[src/rtl/multi_edge_pkg.sv]
// Shared types and constants for the multi-channel edge detector.
// Optional feature macro used elsewhere: MULTI_EDGE_MEALY_EN.
package multi_edge_pkg;

    // Per-channel edge FSM encoding.
    typedef enum logic [1:0] {
        LOW  = 2'b00,
        RISE = 2'b01,
        HIGH = 2'b10,
        FALL = 2'b11
    } state_t;

    // Per-channel mode field: bit 0 enables rise ticks, bit 1 enables fall ticks.
    localparam logic [1:0] MODE_OFF  = 2'b00;
    localparam logic [1:0] MODE_RISE = 2'b01;
    localparam logic [1:0] MODE_FALL = 2'b10;
    localparam logic [1:0] MODE_BOTH = 2'b11;

    function automatic logic rise_en(input logic [1:0] m);
        return (m == MODE_RISE) || (m == MODE_BOTH);
    endfunction

    function automatic logic fall_en(input logic [1:0] m);
        return (m == MODE_FALL) || (m == MODE_BOTH);
    endfunction

endpackage

[src/rtl/edge_chan.sv]
// One channel: synchroniser, stability filter, 4-state Moore edge FSM.
// With MULTI_EDGE_MEALY_EN defined, also drives a combinational early tick.
module edge_chan
    import multi_edge_pkg::*;
#(
    parameter int SYNC_STAGES = 2,
    parameter int FILT_W      = 4
) (
    input  logic              clk,
    input  logic              reset,
    input  logic              level,
    input  logic [1:0]        mode,
    input  logic [FILT_W-1:0] filt_len,
    output logic              tick,
`ifdef MULTI_EDGE_MEALY_EN
    output logic              tick_early,
`endif
    output logic              level_q
);

    logic [SYNC_STAGES-1:0] sync_q;
    logic                   sync;
    logic                   stable;
    logic [FILT_W-1:0]      cnt;
    state_t                 state, state_nxt;

    assign sync = sync_q[SYNC_STAGES-1];

    // Shift the raw level through the synchroniser chain.
    always_ff @(posedge clk or negedge reset) begin
        if (!reset) sync_q <= '0;
        else        sync_q <= {sync_q[SYNC_STAGES-2:0], level};
    end

    // Accept a new level only after it has differed for filt_len+1 cycles;
    // >= lets a lowered filt_len take effect on a count already in flight.
    always_ff @(posedge clk or negedge reset) begin
        if (!reset) begin
            stable <= 1'b0;
            cnt    <= '0;
        end else if (sync == stable) begin
            cnt    <= '0;
        end else if (cnt >= filt_len) begin
            stable <= sync;
            cnt    <= '0;
        end else begin
            cnt    <= cnt + 1'b1;
        end
    end

    // FSM state register.
    always_ff @(posedge clk or negedge reset) begin
        if (!reset) state <= LOW;
        else        state <= state_nxt;
    end

    // Next state from the filtered level; RISE/FALL last exactly one cycle.
    always_comb begin
        state_nxt = state;
        case (state)
            LOW:  state_nxt = stable ? RISE : LOW;
            RISE: state_nxt = stable ? HIGH : FALL;
            HIGH: state_nxt = stable ? HIGH : FALL;
            FALL: state_nxt = stable ? RISE : LOW;
            default: state_nxt = LOW;
        endcase
    end

    assign tick    = ((state == RISE) && rise_en(mode)) ||
                     ((state == FALL) && fall_en(mode));
    assign level_q = stable;

`ifdef MULTI_EDGE_MEALY_EN
    // Early tick: fires in the cycle the FSM is about to enter RISE/FALL.
    assign tick_early = (((state == LOW)  || (state == FALL)) &&  stable && rise_en(mode)) ||
                        (((state == HIGH) || (state == RISE)) && !stable && fall_en(mode));
`endif

endmodule

[src/rtl/multi_edge_detect.sv]
// Multi-channel edge detector: CH independent edge_chan instances.
// Optional MULTI_EDGE_MEALY_EN adds the tick_early output port.
module multi_edge_detect
    import multi_edge_pkg::*;
#(
    parameter int CH          = 4,
    parameter int SYNC_STAGES = 2,
    parameter int FILT_W      = 4
) (
    input  logic              clk,
    input  logic              reset,
    input  logic [CH-1:0]     level,
    input  logic [2*CH-1:0]   mode,
    input  logic [FILT_W-1:0] filt_len,
    output logic [CH-1:0]     tick,
    output logic [CH-1:0]     level_q,
    output logic              edge_any
`ifdef MULTI_EDGE_MEALY_EN
    ,
    output logic [CH-1:0]     tick_early
`endif
);

    for (genvar i = 0; i < CH; i++) begin : gen_ch
        edge_chan #(
            .SYNC_STAGES (SYNC_STAGES),
            .FILT_W      (FILT_W)
        ) u_chan (
            .clk        (clk),
            .reset      (reset),
            .level      (level[i]),
            .mode       (mode[2*i +: 2]),
            .filt_len   (filt_len),
            .tick       (tick[i]),
`ifdef MULTI_EDGE_MEALY_EN
            .tick_early (tick_early[i]),
`endif
            .level_q    (level_q[i])
        );
    end

    assign edge_any = |tick;

endmodule
[config.mk]
export PLATFORM = asap7
export DESIGN_NAME = multi_edge_detect
export DESIGN_NICKNAME = d
export VERILOG_FILES = /design/src/rtl/multi_edge_pkg.sv /design/src/rtl/edge_chan.sv /design/src/rtl/multi_edge_detect.sv
export SDC_FILE = /design/constraint.sdc
export NUM_CORES = 1
export LEC_CHECK = 0
export ABC_AREA = 1
export BUFFER_PORTS_ARGS = -buffer_cell BUFx4_ASAP7_75t_R
export CAP_MARGIN = 10
export CORE_ASPECT_RATIO = 1.4
export CORE_MARGIN = 0.5
export CORE_UTILIZATION = 30
export CORNER = BC
export DETAILED_ROUTE_END_ITERATION = 16
export GPL_TIMING_DRIVEN = 0
export SYNTH_ARGS = -nofsm -noshare
export SYNTH_HDL_FRONTEND = slang
export SYNTH_HIERARCHICAL = 1
export SYNTH_MINIMUM_KEEP_SIZE = 0
export SYNTH_SLANG_ARGS = --single-unit
export TNS_END_PERCENT = 50
[constraint.sdc]
# times in ps, capacitances in fF
create_clock -name clk -period 280 [get_ports clk]
set_input_delay 42 -clock clk [delete_from_list [all_inputs] [get_ports clk]]
set_output_delay 42 -clock clk [all_outputs]
set_load 5 [all_outputs]
======== Yosys cells after proc, flatten, opt, wreduce, memory -nomap -nowiden ========
Index checks and enable logic that the tools add are counted.
storage, ports and cells
  flip-flop bits (word level) ............. 36
  output and inout bits ................... 9
  word-level logic and storage cells ...... 113
cells by class
  $add $sub $neg .......................... 4
  order comparisons ....................... 4
  equality and inequality tests ........... 28
  mux-type cells .......................... 20
  bitwise logic cells ..................... 4
  reduce and logical (&&, ||, !) cells .... 37
operator list
  operator                                                               number
  2-bit equality test, second input constant                             16
  4-bit two-way mux                                                      8
  4-bit by 1-bit adder with 4-bit output, second input constant          4
  2-bit by 1-bit equality test with 1-bit output, second input constant  8
  4-bit greater-or-equal comparator                                      4
  2-bit case mux with 2 select lines                                     4
  2-bit OR reduction                                                     8
  1-bit logical OR                                                       12
  1-bit logical AND                                                      8
  2-bit logical NOT                                                      4
  1-bit two-way mux                                                      8
  2-bit AND reduction                                                    4
  1-bit equality test                                                    4
  1-bit inverter                                                         4
  4-bit OR reduction                                                     1

======== Depth between registers and ports, before layout ========
Gate-level depths: netlist (run 1).
  word-level depth ........................ 5
  depth in mapped cells ................... 7
  mapped depth without buffers ............ 6

======== Modules after synthesis ========
Netlist (run 1), hierarchy kept.
modules (own cells, without submodules)
  module                            instances  cells each  area an instance (µm²)  sequential area each (µm²)
  edge_chan (gen_ch[1].u_chan ...)  3          61          8.661                   3.412
  edge_chan (gen_ch[0].u_chan)      1          62          8.806                   3.412
  multi_edge_detect                 1          3           0.437                   0.000

======== Worst setup path before layout (run 1) ========
Ideal clock, no wire load.
  path type ............................... register to output
  from .................................... register gen_ch[2].u_chan.state[0]
  to ...................................... output port edge_any
  arrival ................................. 131.9 ps
  data required time ...................... 238.0 ps
  setup slack ............................. 106.1 ps
  stages on the path, launching flop included .. 6
  path through ............................ DFFASRHQNx1 > INVx1 > AND3x1 > AO21x1 > NOR2x2 > NAND2x2
between the ends
  cells in the longest elaborated chain, start to end .. 4
RTL lines
  element                                                                                       RTL line                          text
  start: declaration                                                                            edge_chan.sv:25                   state_t state, state_nxt;
  start signal: assignment                                                                      edge_chan.sv:54                   else state <= state_nxt;
  2-bit by 1-bit equality test with 1-bit output / 2-bit equality test (equally long branches)  edge_chan.sv:69, edge_chan.sv:70
  1-bit logical AND, on equally long branches                                                   edge_chan.sv:69, edge_chan.sv:70
  1-bit logical OR (*)                                                                          edge_chan.sv:69                   assign tick = ((state == RISE) && rise_en(mode)) ||
  net tick[2]                                                                                   multi_edge_detect.sv:15           output logic [CH-1:0] tick,
  4-bit OR reduction (*)                                                                        multi_edge_detect.sv:42           assign edge_any = |tick;
  end: declaration                                                                              multi_edge_detect.sv:17           output logic edge_any
Mark *: on every way through the listed nets, which the timed path passes. The rest lies on a longest branch.

======== Worst setup path after layout (run 1) ========
  from .................................... register gen_ch[2].u_chan.state[0]
  to ...................................... output port edge_any
between the ends
  cells in the longest elaborated chain, start to end .. 4
RTL lines
  element                                                                                       RTL line
  2-bit by 1-bit equality test with 1-bit output / 2-bit equality test (equally long branches)  edge_chan.sv:69, edge_chan.sv:70
  1-bit logical AND, on equally long branches                                                   edge_chan.sv:69, edge_chan.sv:70
  1-bit logical OR (*)                                                                          edge_chan.sv:69
  4-bit OR reduction (*)                                                                        multi_edge_detect.sv:42
Mark *: on every way between the ends. The rest lies on a longest branch, timed or not.

==> reports/results.tsv, run 1 <==
metric	value	unit
worst_slew_pin_slew	71.2	ps
yosysTopAreaCell	DFFASRHQNx1	
yosysSeqAreaShare	38.7	%
gp_congestion	0.487	
htree_num_levels	2	
drt-m2-wl	179	µm
status	completed	
finalCritPeriodShare	78.6	%
grt_start_max_net_pins	37	
async_flop_share	100	%
ys_seq_elements	36	
cts.reportedPaths.clkPinSlew	16	ps
finalNetCount	331	
cts_resized	0	
netlist-cell-type-count	20	
numCtsBuffers	5	
grt_pass1_vias	1853	
drtPass1Iterations	3	
fin_crit	220	ps
synth_top_area_share	38.7	%
hold_buffers	0	
crit_fanout	3	
hold_viol_final	0	
post-cts-setup-buffers	0	
avgRoutedWirePerCell	1.17	µm
ant_nets	0	
crit_required	238	ps
wl_m3	255	µm
m4_length	30	µm
die_height	13.8	µm
drv_cap	0	
drtIter0Drc	20	
die_w	10.2	µm
slew-limit-headroom	77.7	%
yosysWarnings	36	
cts_tree	built	
setup_viol	0	
setup_tns	0	ps
syn_area	35.2	µm²
crit_path_top_delay_cell	DFFASRHQNx1	
grt_pass1_wl	827	µm
report.final.slew_viol_count	0	
dp_cells	400	
syn_avg_cell_area	0.142	µm²
vias_per_cell	4.86	
worstHoldPathType	in2reg	
stdcell_area	42.9	µm²
max_stage_delay	50	ps
yosysMostFrequentCell	INVx1	
routed_wl	476	µm
post-dp-hpwl	367	µm
power.leakage	0.0225	µW
final.setup_skew	1.80	ps
area.growth.synth_to_final	21.6	%
overflow	0	
start_kind	flop	
root_buffer	BUFx4	
fill_cells	553	
core	115	µm²
start_util	30.6	%
netlist_instances	248	
drcViolationCount	0	
endpoint_kind	output port	
ys_top_cells_by_area	DFFASRHQNx1, NAND2x1, NOR3x1	
powerDensity	22700	nW/µm²
critPathArrivalTime	178	ps
instances_no_fill	408	
clk_latency	40	ps
max_freq	4540	MHz
path_class	reg2out	
pin_count	27	
netlist_top_cells_count	INVx1, DFFASRHQNx1, NAND2x1, NOR2x1	
vdd_drop_max	6.67	mV
num_vias	1983	
portBuffers	26	
placed_area	42.0	µm²
clk_path_buf_depth	2	
grt.total_usage	4.56	%
die-area	140	µm²
drive_gt1_share	26.4	%
reg2reg_slack	127	ps
rsz0062_at_grt	no	
antenna_cells	0	
numClockSinks	36	
path_cells	INVx1 > AND3x1 > AO21x1 > NOR2x2 > NAND2x2 > BUFx4	
row_count	47	
synth_ff_type	DFFASRHQNx1	
## power breakdown
group | switching [µW] | internal [µW]
Sequential | 57.0 | 250
Combinational | 265 | 274
Clock | 61.3 | 67.8
Total | 383 | 592
## state kept, by name, summed over array words and instances (netlist names)
name	cells
gen_ch.u_chan/level_q	4
gen_ch.u_chan/state	8
gen_ch.u_chan/cnt	16
gen_ch.u_chan/sync_q	8
## final timing paths
path	startpoint	end	depth (start not counted)
max	gen_ch[2].u_chan/state[0]	edge_any	6
min	level[2]	gen_ch[2].u_chan/sync_q[0]	1
max reg2reg	gen_ch[2].u_chan/cnt[2]	gen_ch[2].u_chan/level_q	5
min reg2reg	gen_ch[3].u_chan/sync_q[0]	gen_ch[3].u_chan/sync_q[1]	1
max in group asynchronous	reset	gen_ch[1].u_chan/state[1]	1
min in group asynchronous	reset	gen_ch[0].u_chan/cnt[0]	1
## stage by stage
stage	hold WS, ps	worst slack [ps]	util, %	power (µW)
floorplan	25.1	106	-	763
global placement	30.9	104	36.5	850
detailed placement	31.3	103	36.5	856
CTS	3.13	58.6	37.2	987
global route	1.47	52.2	37.2	1020
finish	3.18	59.8	37.2	975
## worst max-delay path, delay by kind of cell, from the launching register on
| family | cells | cell delay [ps] |
|---|---|---|
| flops | 1 | 50 |
| simple gates | 3 | 38 |
| buf+inv | 2 | 31 |
| compound gates | 1 | 18 |
## cell families after synthesis
family | after synthesis | synth area share [%]
XOR/XNOR | 36 | 16.7
AND/OR/NAND/NOR | 87 | 25.6
buffers and inverters | 53 | 8.36
flip-flops | 36 | 38.7
other | 4 | 0.497
AO/OA/AOI/OAI | 32 | 10.1
## layout by cell type (no fill, tap or decap), drive strengths merged
| cell | instances |
|---|---|
| AND2 | 4 |
| AND3 | 4 |
| AO21 | 4 |
| AOI21 | 12 |
| BUF | 43 |
| DFFASRHQN | 36 |
| INV | 44 |
| NAND2 | 33 |
| NOR2 | 26 |
| NOR3 | 16 |
| OA21 | 4 |
| OAI21 | 12 |
| OR3 | 4 |
| TIEHI | 36 |
| XNOR2 | 16 |
| XOR2 | 20 |
## layout make-up
type / instances / area [µm²] / share of cell area (%)
Buffer: 9 / 1.02 / 2.38
Clock buffer: 8 / 0.831 / 1.94
Inverter: 44 / 1.92 / 4.49
Multi-Input combinational cell: 155 / 18.5 / 43.1
Sequential cell: 36 / 13.6 / 31.8
Tap cell: 94 / 2.74 / 6.40
Tie cell: 36 / 1.57 / 3.67
Timing Repair Buffer: 26 / 2.65 / 6.19
## layer usage
metal / global-route usage, % / part of all wire, %
M4: 1.31 / 6.3
M6: 0 / 0
M2: 10.4 / 38
M5: 1.25 / 2.1
M3: 9.23 / 54
M7: 0 / 0
No activity file was read; power rests on OpenSTA's default activity.
==> run 2, diff against run 1 <==
--- a/config.mk
+++ b/config.mk
@@ -5,7 +5,7 @@
 export SDC_FILE = /design/constraint.sdc
 export NUM_CORES = 1
 export LEC_CHECK = 0
-export ABC_AREA = 1
+export ABC_AREA = 0
 export BUFFER_PORTS_ARGS = -buffer_cell BUFx4_ASAP7_75t_R
 export CAP_MARGIN = 10
 export CORE_ASPECT_RATIO = 1.4
==> constraint.sdc (replaced) <==
# times in ps, capacitances in fF
create_clock -name clk -period 210 [get_ports clk]
set_input_delay 31.5 -clock clk [delete_from_list [all_inputs] [get_ports clk]]
set_output_delay 31.5 -clock clk [all_outputs]
set_load 5 [all_outputs]
==> run 2 against run 1 <==
The flow now finishes with violations (hold timing). Via count down 23%. Sequential cell count unchanged. Worst setup slack worse by 56 ps. Die area down 22%. Cell count down 24%. Synthesized cell count down 37%. Clock skew up 0.62 ps. Routed wire length down 22%. Synthesized area down 24%. Critical path type unchanged. Combinational power up 4.8%.
==> reports/results.tsv, run 2 <==
metric	value	unit	change
report.final.slew_viol_count	0		unchanged
clk_latency	41	ps	about the same
yosysMostFrequentCell	DFFASRHQNx1		
drive_gt1_share	47.4	%	+21 points
max_freq	4850	MHz	
netlist_top_cells_count	DFFASRHQNx1, XOR2x2, AND2x2, INVx1, XNOR2x2		
p_total	1180	µW	+22%
clk_path_buf_depth	2		unchanged
drcViolationCount	0		unchanged
worst_slew_pin_slew	83.3	ps	+12.0 ps
setup_viol	0		unchanged
ys_top_cells_by_area	DFFASRHQNx1, XOR2x2, XNOR2x2		
multi_input_area	12.2	µm²	-34%
power.switching	395	µW	+3.1%
grt.total_usage	4.65	%	+0.093 points
path_class	reg2out		
num_vias	1532		-23%
layout_common_cells	DFFASRHQNx1, TIEHIx1, BUFx4		
die_w	8.98	µm	-12%
die_height	12.2	µm	-12%
final.setup_skew	2.41	ps	+0.618 ps
row_count	41		-13%
seq_area	13.6	µm²	unchanged
endpoint_kind	output port		
async_flop_share	100	%	unchanged
cts.reportedPaths.clkPinSlew	15	ps	about the same
p_clk_share	15.9	%	+2.7 points
yosysSeqAreaShare	51.0	%	+12 points
vdd_drop_max	6.94	mV	+4.1%
portBuffers	26		unchanged
netlist-cell-type-count	26		+30%
routed_wl	370	µm	-22%
htree_num_levels	2		unchanged
drtPass1Iterations	2		-1
crit_fanout	3		unchanged
synth_top_area_share	51.0	%	+12 points
setup_tns	0	ps	unchanged
grt_pass1_vias	1499		-19%
antenna_cells	0		unchanged
violations	hold timing		
slew-limit-headroom	74.0	%	-3.8 points
seq_power_share	36.4	%	+4.9 points
root_buffer	BUFx4		
syn_avg_cell_area	0.171	µm²	+20%
fin_crit	206	ps	
finalNetCount	245		-26%
ant_nets	0		unchanged
netlist_instances	157		-37%
pin_count	27		unchanged
die-area	109	µm²	-22%
grt_start_max_net_pins	37		unchanged
overflow	0		unchanged
worst_hold_slack	-2.43	ps	-5.61 ps
area.growth.synth_to_final	29.1	%	
fill_cells	446		-19%
crit_required	179	ps	-59 ps
largest_reg_flops	16		unchanged
power.leakage	0.0178	µW	-21%
cts_tree	built		
powerDensity	34300	nW/µm²	+51%
rsz0062_at_grt	yes		
grt_pass1_wl	628	µm	-24%
yosysTopAreaCell	DFFASRHQNx1		
finalCritPeriodShare	98.2	%	
avgRoutedWirePerCell	1.19	µm	+2.3%
syn_area	26.8	µm²	-24%
gp_congestion	0.484		-0.68%
drtIter0Drc	23		+15%
core	87.9	µm²	-24%
status	complete, but fails checks		
post-dp-hpwl	272	µm	-26%
swShare	33.3	%	-5.9 points
critPathArrivalTime	175	ps	-3 ps
worstHoldPathType	in2async		
start_util	30.5	%	-0.13 points
start_kind	flop		
synth_ff_type	DFFASRHQNx1		
yosysWarnings	36		unchanged
p_int	790	µW	+33%
hold_viol_final	3		+3
top_regs	gen_ch.u_chan/cnt (16), gen_ch.u_chan/state (8), gen_ch.u_chan/sync_q (8)		
vias_per_cell	4.94		+1.7%
p_comb_share	47.7	%	-7.6 points
numClockSinks	36		unchanged
top_register	gen_ch.u_chan/cnt		
numCtsBuffers	5		unchanged
ys_seq_elements	36		unchanged
drv_cap	0		unchanged
-- run 2: cell count changes in the layout (fill, tap and decap cells not counted), moves of 5 or more --
cell / delta
AND2x2: +9
AND3x2: +6
AOI21x1: -9
INVx1: -31
NAND2x1: -22
NOR2x1: -19
NOR3x1: -16
OAI21x1: -8
XNOR2x2: -6
XOR2x1: -8
XOR2x2: +5
-- run 2: final cells by class --
| cell class | instances | area share, % |
|---|---|---|
| Multi-Input combinational cell | 103 | 35.4 |
| Clock buffer | 7 | 2.49 |
| Tap cell | 82 | 6.92 |
| Buffer | 1 | 0.422 |
| Clock inverter | 1 | 0.211 |
| Timing Repair Buffer | 31 | 8.90 |
| Inverter | 13 | 1.64 |
| Sequential cell | 36 | 39.5 |
| Tie cell | 36 | 4.56 |
-- run 2: worst max-delay path, stage by stage, from the launching register on --
cell         delay, ps
DFFASRHQNx1         50
NAND2x1             11
OA21x2              17
NOR2x1               9
OR4x1               30
BUFx6f              16
-- run 2: final timing paths --
path,slack (ps),depth (start not counted),startpoint,endpoint
max reg2reg,46,4,gen_ch[2].u_chan/cnt[0],gen_ch[2].u_chan/level_q
min in group clk,4,2,level[1],gen_ch[1].u_chan/sync_q[0]
max in group asynchronous,190,1,reset,gen_ch[0].u_chan/level_q
max,4,5,gen_ch[2].u_chan/state[1],edge_any
min reg2reg,31,1,gen_ch[0].u_chan/sync_q[0],gen_ch[0].u_chan/sync_q[1]
min,-2,1,reset,gen_ch[0].u_chan/state[0]
-- run 2: per-layer routing --
metal	track usage, %	up-vias	wire length, µm	part of all wire (%)
M3	9.46	47	190	51
M7	0	-	0	0
M1	-	614	-	-
M4	2.12	16	26	7.0
M6	0	0	0	0
M2	9.12	855	139	38
M5	2.15	0	12	3.2
-- run 2: per-stage QoR --
stage	setup WS [ps]	std cells	utilization, %	instance area [µm²]
6_report	3.79	310	39.3	34.6
5_1_grt	-3.75	310	39.3	34.6
4_1_cts	0.0701	310	39.3	34.5
3_5_place_dp	44.6	297	37.8	33.2
3_3_place_gp	45.5	297	37.8	33.2
2_1_floorplan	44.5	189	-	28.2
-- run 2: cells by family (layout without fill, tap and decap cells) --
| family | after synthesis | after routing | synth area share [%] |
|---|---|---|---|
| compound gates | 16 | 16 | 6.86 |
| xor+xnor | 27 | 27 | 16.2 |
| fa+ha+maj | 4 | 4 | 1.96 |
| buf+inv | 14 | 53 | 2.67 |
| flops | 36 | 36 | 51.0 |
| other cells | 4 | 36 | 0.654 |
| simple gates | 56 | 56 | 20.7 |
-- run 2: what timing repair did --
item,CTS,global route
resized for setup,0,2
endpoints found under the hold margin,4,0
hold buffers,4,0
pin swaps,0,2
setup buffers,1,0
endpoints found under the setup margin,1,1
-- run 2: power groups by stage --
stage / clock, µW / combinational [µW] / sequential, µW
6_report: 188 / 565 / 431
4_1_cts: 194 / 564 / 432
2_1_floorplan: 0 / 456 / 428
3_5_place_dp: 0 / 555 / 439
5_1_grt: 202 / 589 / 438
3_3_place_gp: 0 / 551 / 437
==> run 3, diff against run 2 <==
--- a/config.mk
+++ b/config.mk
@@ -8,12 +8,16 @@
 export ABC_AREA = 0
 export BUFFER_PORTS_ARGS = -buffer_cell BUFx4_ASAP7_75t_R
 export CAP_MARGIN = 10
+export CELL_PAD_IN_SITES_DETAIL_PLACEMENT = 1
+export CELL_PAD_IN_SITES_GLOBAL_PLACEMENT = 1
 export CORE_ASPECT_RATIO = 1.4
 export CORE_MARGIN = 0.5
 export CORE_UTILIZATION = 30
 export CORNER = BC
 export DETAILED_ROUTE_END_ITERATION = 16
 export GPL_TIMING_DRIVEN = 0
+export MAX_ROUTING_LAYER = M5
+export PLACE_DENSITY_LB_ADDON = 0.1
 export SYNTH_ARGS = -nofsm -noshare
 export SYNTH_HDL_FRONTEND = slang
 export SYNTH_HIERARCHICAL = 1
==> run 3 against run 2 <==
The flow now finishes without violations. Die area did not move. Clock skew down 0.074 ps. Non-clock buffer count rose by 1. Sequential power hardly changed. Register-to-register slack about the same. Global-route usage grew 2.4 points. Sequential share of layout area up 0.39 points. Combinational power is 2% higher. Design area down 0.97%. Routed wire length grew 15%. Fmax increased by 1.1%. Critical endpoint unchanged. Largest power group unchanged.
==> reports/results.tsv, run 3 (synthesis gave the netlist of run 2 again) <==
metric	value	unit	change
status	completed		
power.leakage	0.0175	µW	-1.6%
drtPass1Iterations	2		unchanged
m4_length	27	µm	+3.8%
report.final.slew_viol_count	0		unchanged
pin_count	27		unchanged
start_kind	flop		
final.setup_skew	2.34	ps	-0.0741 ps
drtIter0Drc	25		+8.7%
gp_congestion	0.500		+3.4%
setup_tns	0	ps	unchanged
overflow	0		unchanged
max_freq	4900	MHz	+1.1%
fin_crit	204	ps	-2.17 ps
worstHoldPathType	in2async		
slew-limit-headroom	78.8	%	+4.8 points
critPathArrivalTime	173	ps	-2 ps
drt-m2-wl	149	µm	+7.2%
grt_pass1_vias	1673		+12%
die_w	8.98	µm	unchanged
post-dp-hpwl	321	µm	+18%
die-area	109	µm²	unchanged
powerDensity	33300	nW/µm²	-2.8%
root_buffer	BUFx4		
die_height	12.2	µm	unchanged
routed_wl	425	µm	+15%
rsz0062_at_grt	yes		
multi_input_area	12.2	µm²	unchanged
largest_reg_flops	16		unchanged
numClockSinks	36		unchanged
ant_nets	0		unchanged
num_vias	1558		+1.7%
crit_fanout	3		unchanged
antenna_cells	0		unchanged
finalNetCount	246		+0.41%
clk_path_buf_depth	2		unchanged
start_util	30.5	%	unchanged
core	87.9	µm²	unchanged
drive_gt1_share	46.9	%	-0.47 points
grt.total_usage	7.09	%	+2.4 points
cts.reportedPaths.clkPinSlew	15	ps	about the same
seq_area	13.6	µm²	unchanged
grt_pass1_wl	730	µm	+16%
vias_per_cell	5.06		+2.4%
cts_tree	built		
worst_slew_pin_slew	68.0	ps	-15.3 ps
drcViolationCount	0		unchanged
endpoint_kind	output port		
numCtsBuffers	5		unchanged
row_count	41		unchanged
hold_viol_final	0		-3
grt_start_max_net_pins	37		unchanged
htree_num_levels	2		unchanged
path_class	reg2out		
layout_common_cells	DFFASRHQNx1, TIEHIx1, BUFx4		
portBuffers	26		unchanged
vdd_drop_max	5.20	mV	-25%
top_regs	gen_ch.u_chan/cnt (16), gen_ch.u_chan/state (8), gen_ch.u_chan/sync_q (8)		
area.growth.synth_to_final	27.9	%	
drv_cap	0		unchanged
clk_latency	41	ps	about the same
top_layer	M5		
finalCritPeriodShare	97.2	%	-1.0 points
fill_cells	515		+15%
top_register	gen_ch.u_chan/cnt		
wl_m3	233	µm	+23%
avgRoutedWirePerCell	1.38	µm	+16%
setup_viol	0		unchanged
crit_required	179	ps	about the same
worst_hold_slack	0.347	ps	+2.77 ps
[run 3: worst paths after layout]
path	depth (start not counted)	endpoint	startpoint	slack, ps
worst min-delay path	1	gen_ch[0].u_chan/cnt[0]	reset	0.3
min in group clk	2	gen_ch[0].u_chan/sync_q[0]	level[0]	5
worst max-delay path	5	edge_any	gen_ch[2].u_chan/state[1]	6
max in group asynchronous	1	gen_ch[1].u_chan/cnt[3]	reset	191
worst min register to register	1	gen_ch[1].u_chan/sync_q[1]	gen_ch[1].u_chan/sync_q[0]	31
worst max register to register	4	gen_ch[3].u_chan/level_q	gen_ch[3].u_chan/cnt[0]	46
[run 3: final cells by class]
type | count | share of cell area [%]
plain buffers | 1 | 0.426
clock buffers | 5 | 1.49
inverters | 13 | 1.66
multi-input cells | 103 | 35.7
flip-flops and latches | 36 | 39.9
well taps | 82 | 6.98
tie cells | 36 | 4.60
repair buffers | 32 | 9.24
[run 3: metal layers]
layer	GRT usage [%]	up-vias
M7	-	-
M1	-	613
M2	10.0	882
M3	11.9	45
M4	2.04	18
M5	2.42	0
M6	-	0
[run 3: worst max-delay path: stages (launching register included)]
cell         delay [ps]
DFFASRHQNx1          50
NAND2x1              11
OA21x2               17
NOR2x1                8
OR4x1                29
BUFx6f               15
[run 3: report_power, final]
| part | switching [µW] | total [µW] | internal (µW) |
|---|---|---|---|
| registers | 92.0 | 430 | 339 |
| clock network | 76.7 | 134 | 57.3 |
| logic | 221 | 575 | 354 |
| total | 390 | 1140 | 750 |
[run 3: repair_timing]
action | CTS | global route
resized for setup | 0 | 2
hold endpoints to repair | 4 | 0
endpoints found under the setup margin | 1 | 1
setup buffers | 2 | 0
pin swaps | 0 | 2
hold buffers | 4 | 0
[run 3: metrics by stage]
step	std cells	worst slack [ps]	power (µW)	area [µm²]	utilization, %
2_1_floorplan	189	44.5	885	28.2	-
3_3_place_gp	297	46.3	988	33.2	37.8
3_5_place_dp	297	44.8	997	33.2	37.8
4_1_cts	308	1.00	1150	34.2	38.9
5_1_grt	308	-0.397	1190	34.2	39.0
6_report	308	5.96	1140	34.2	39.0
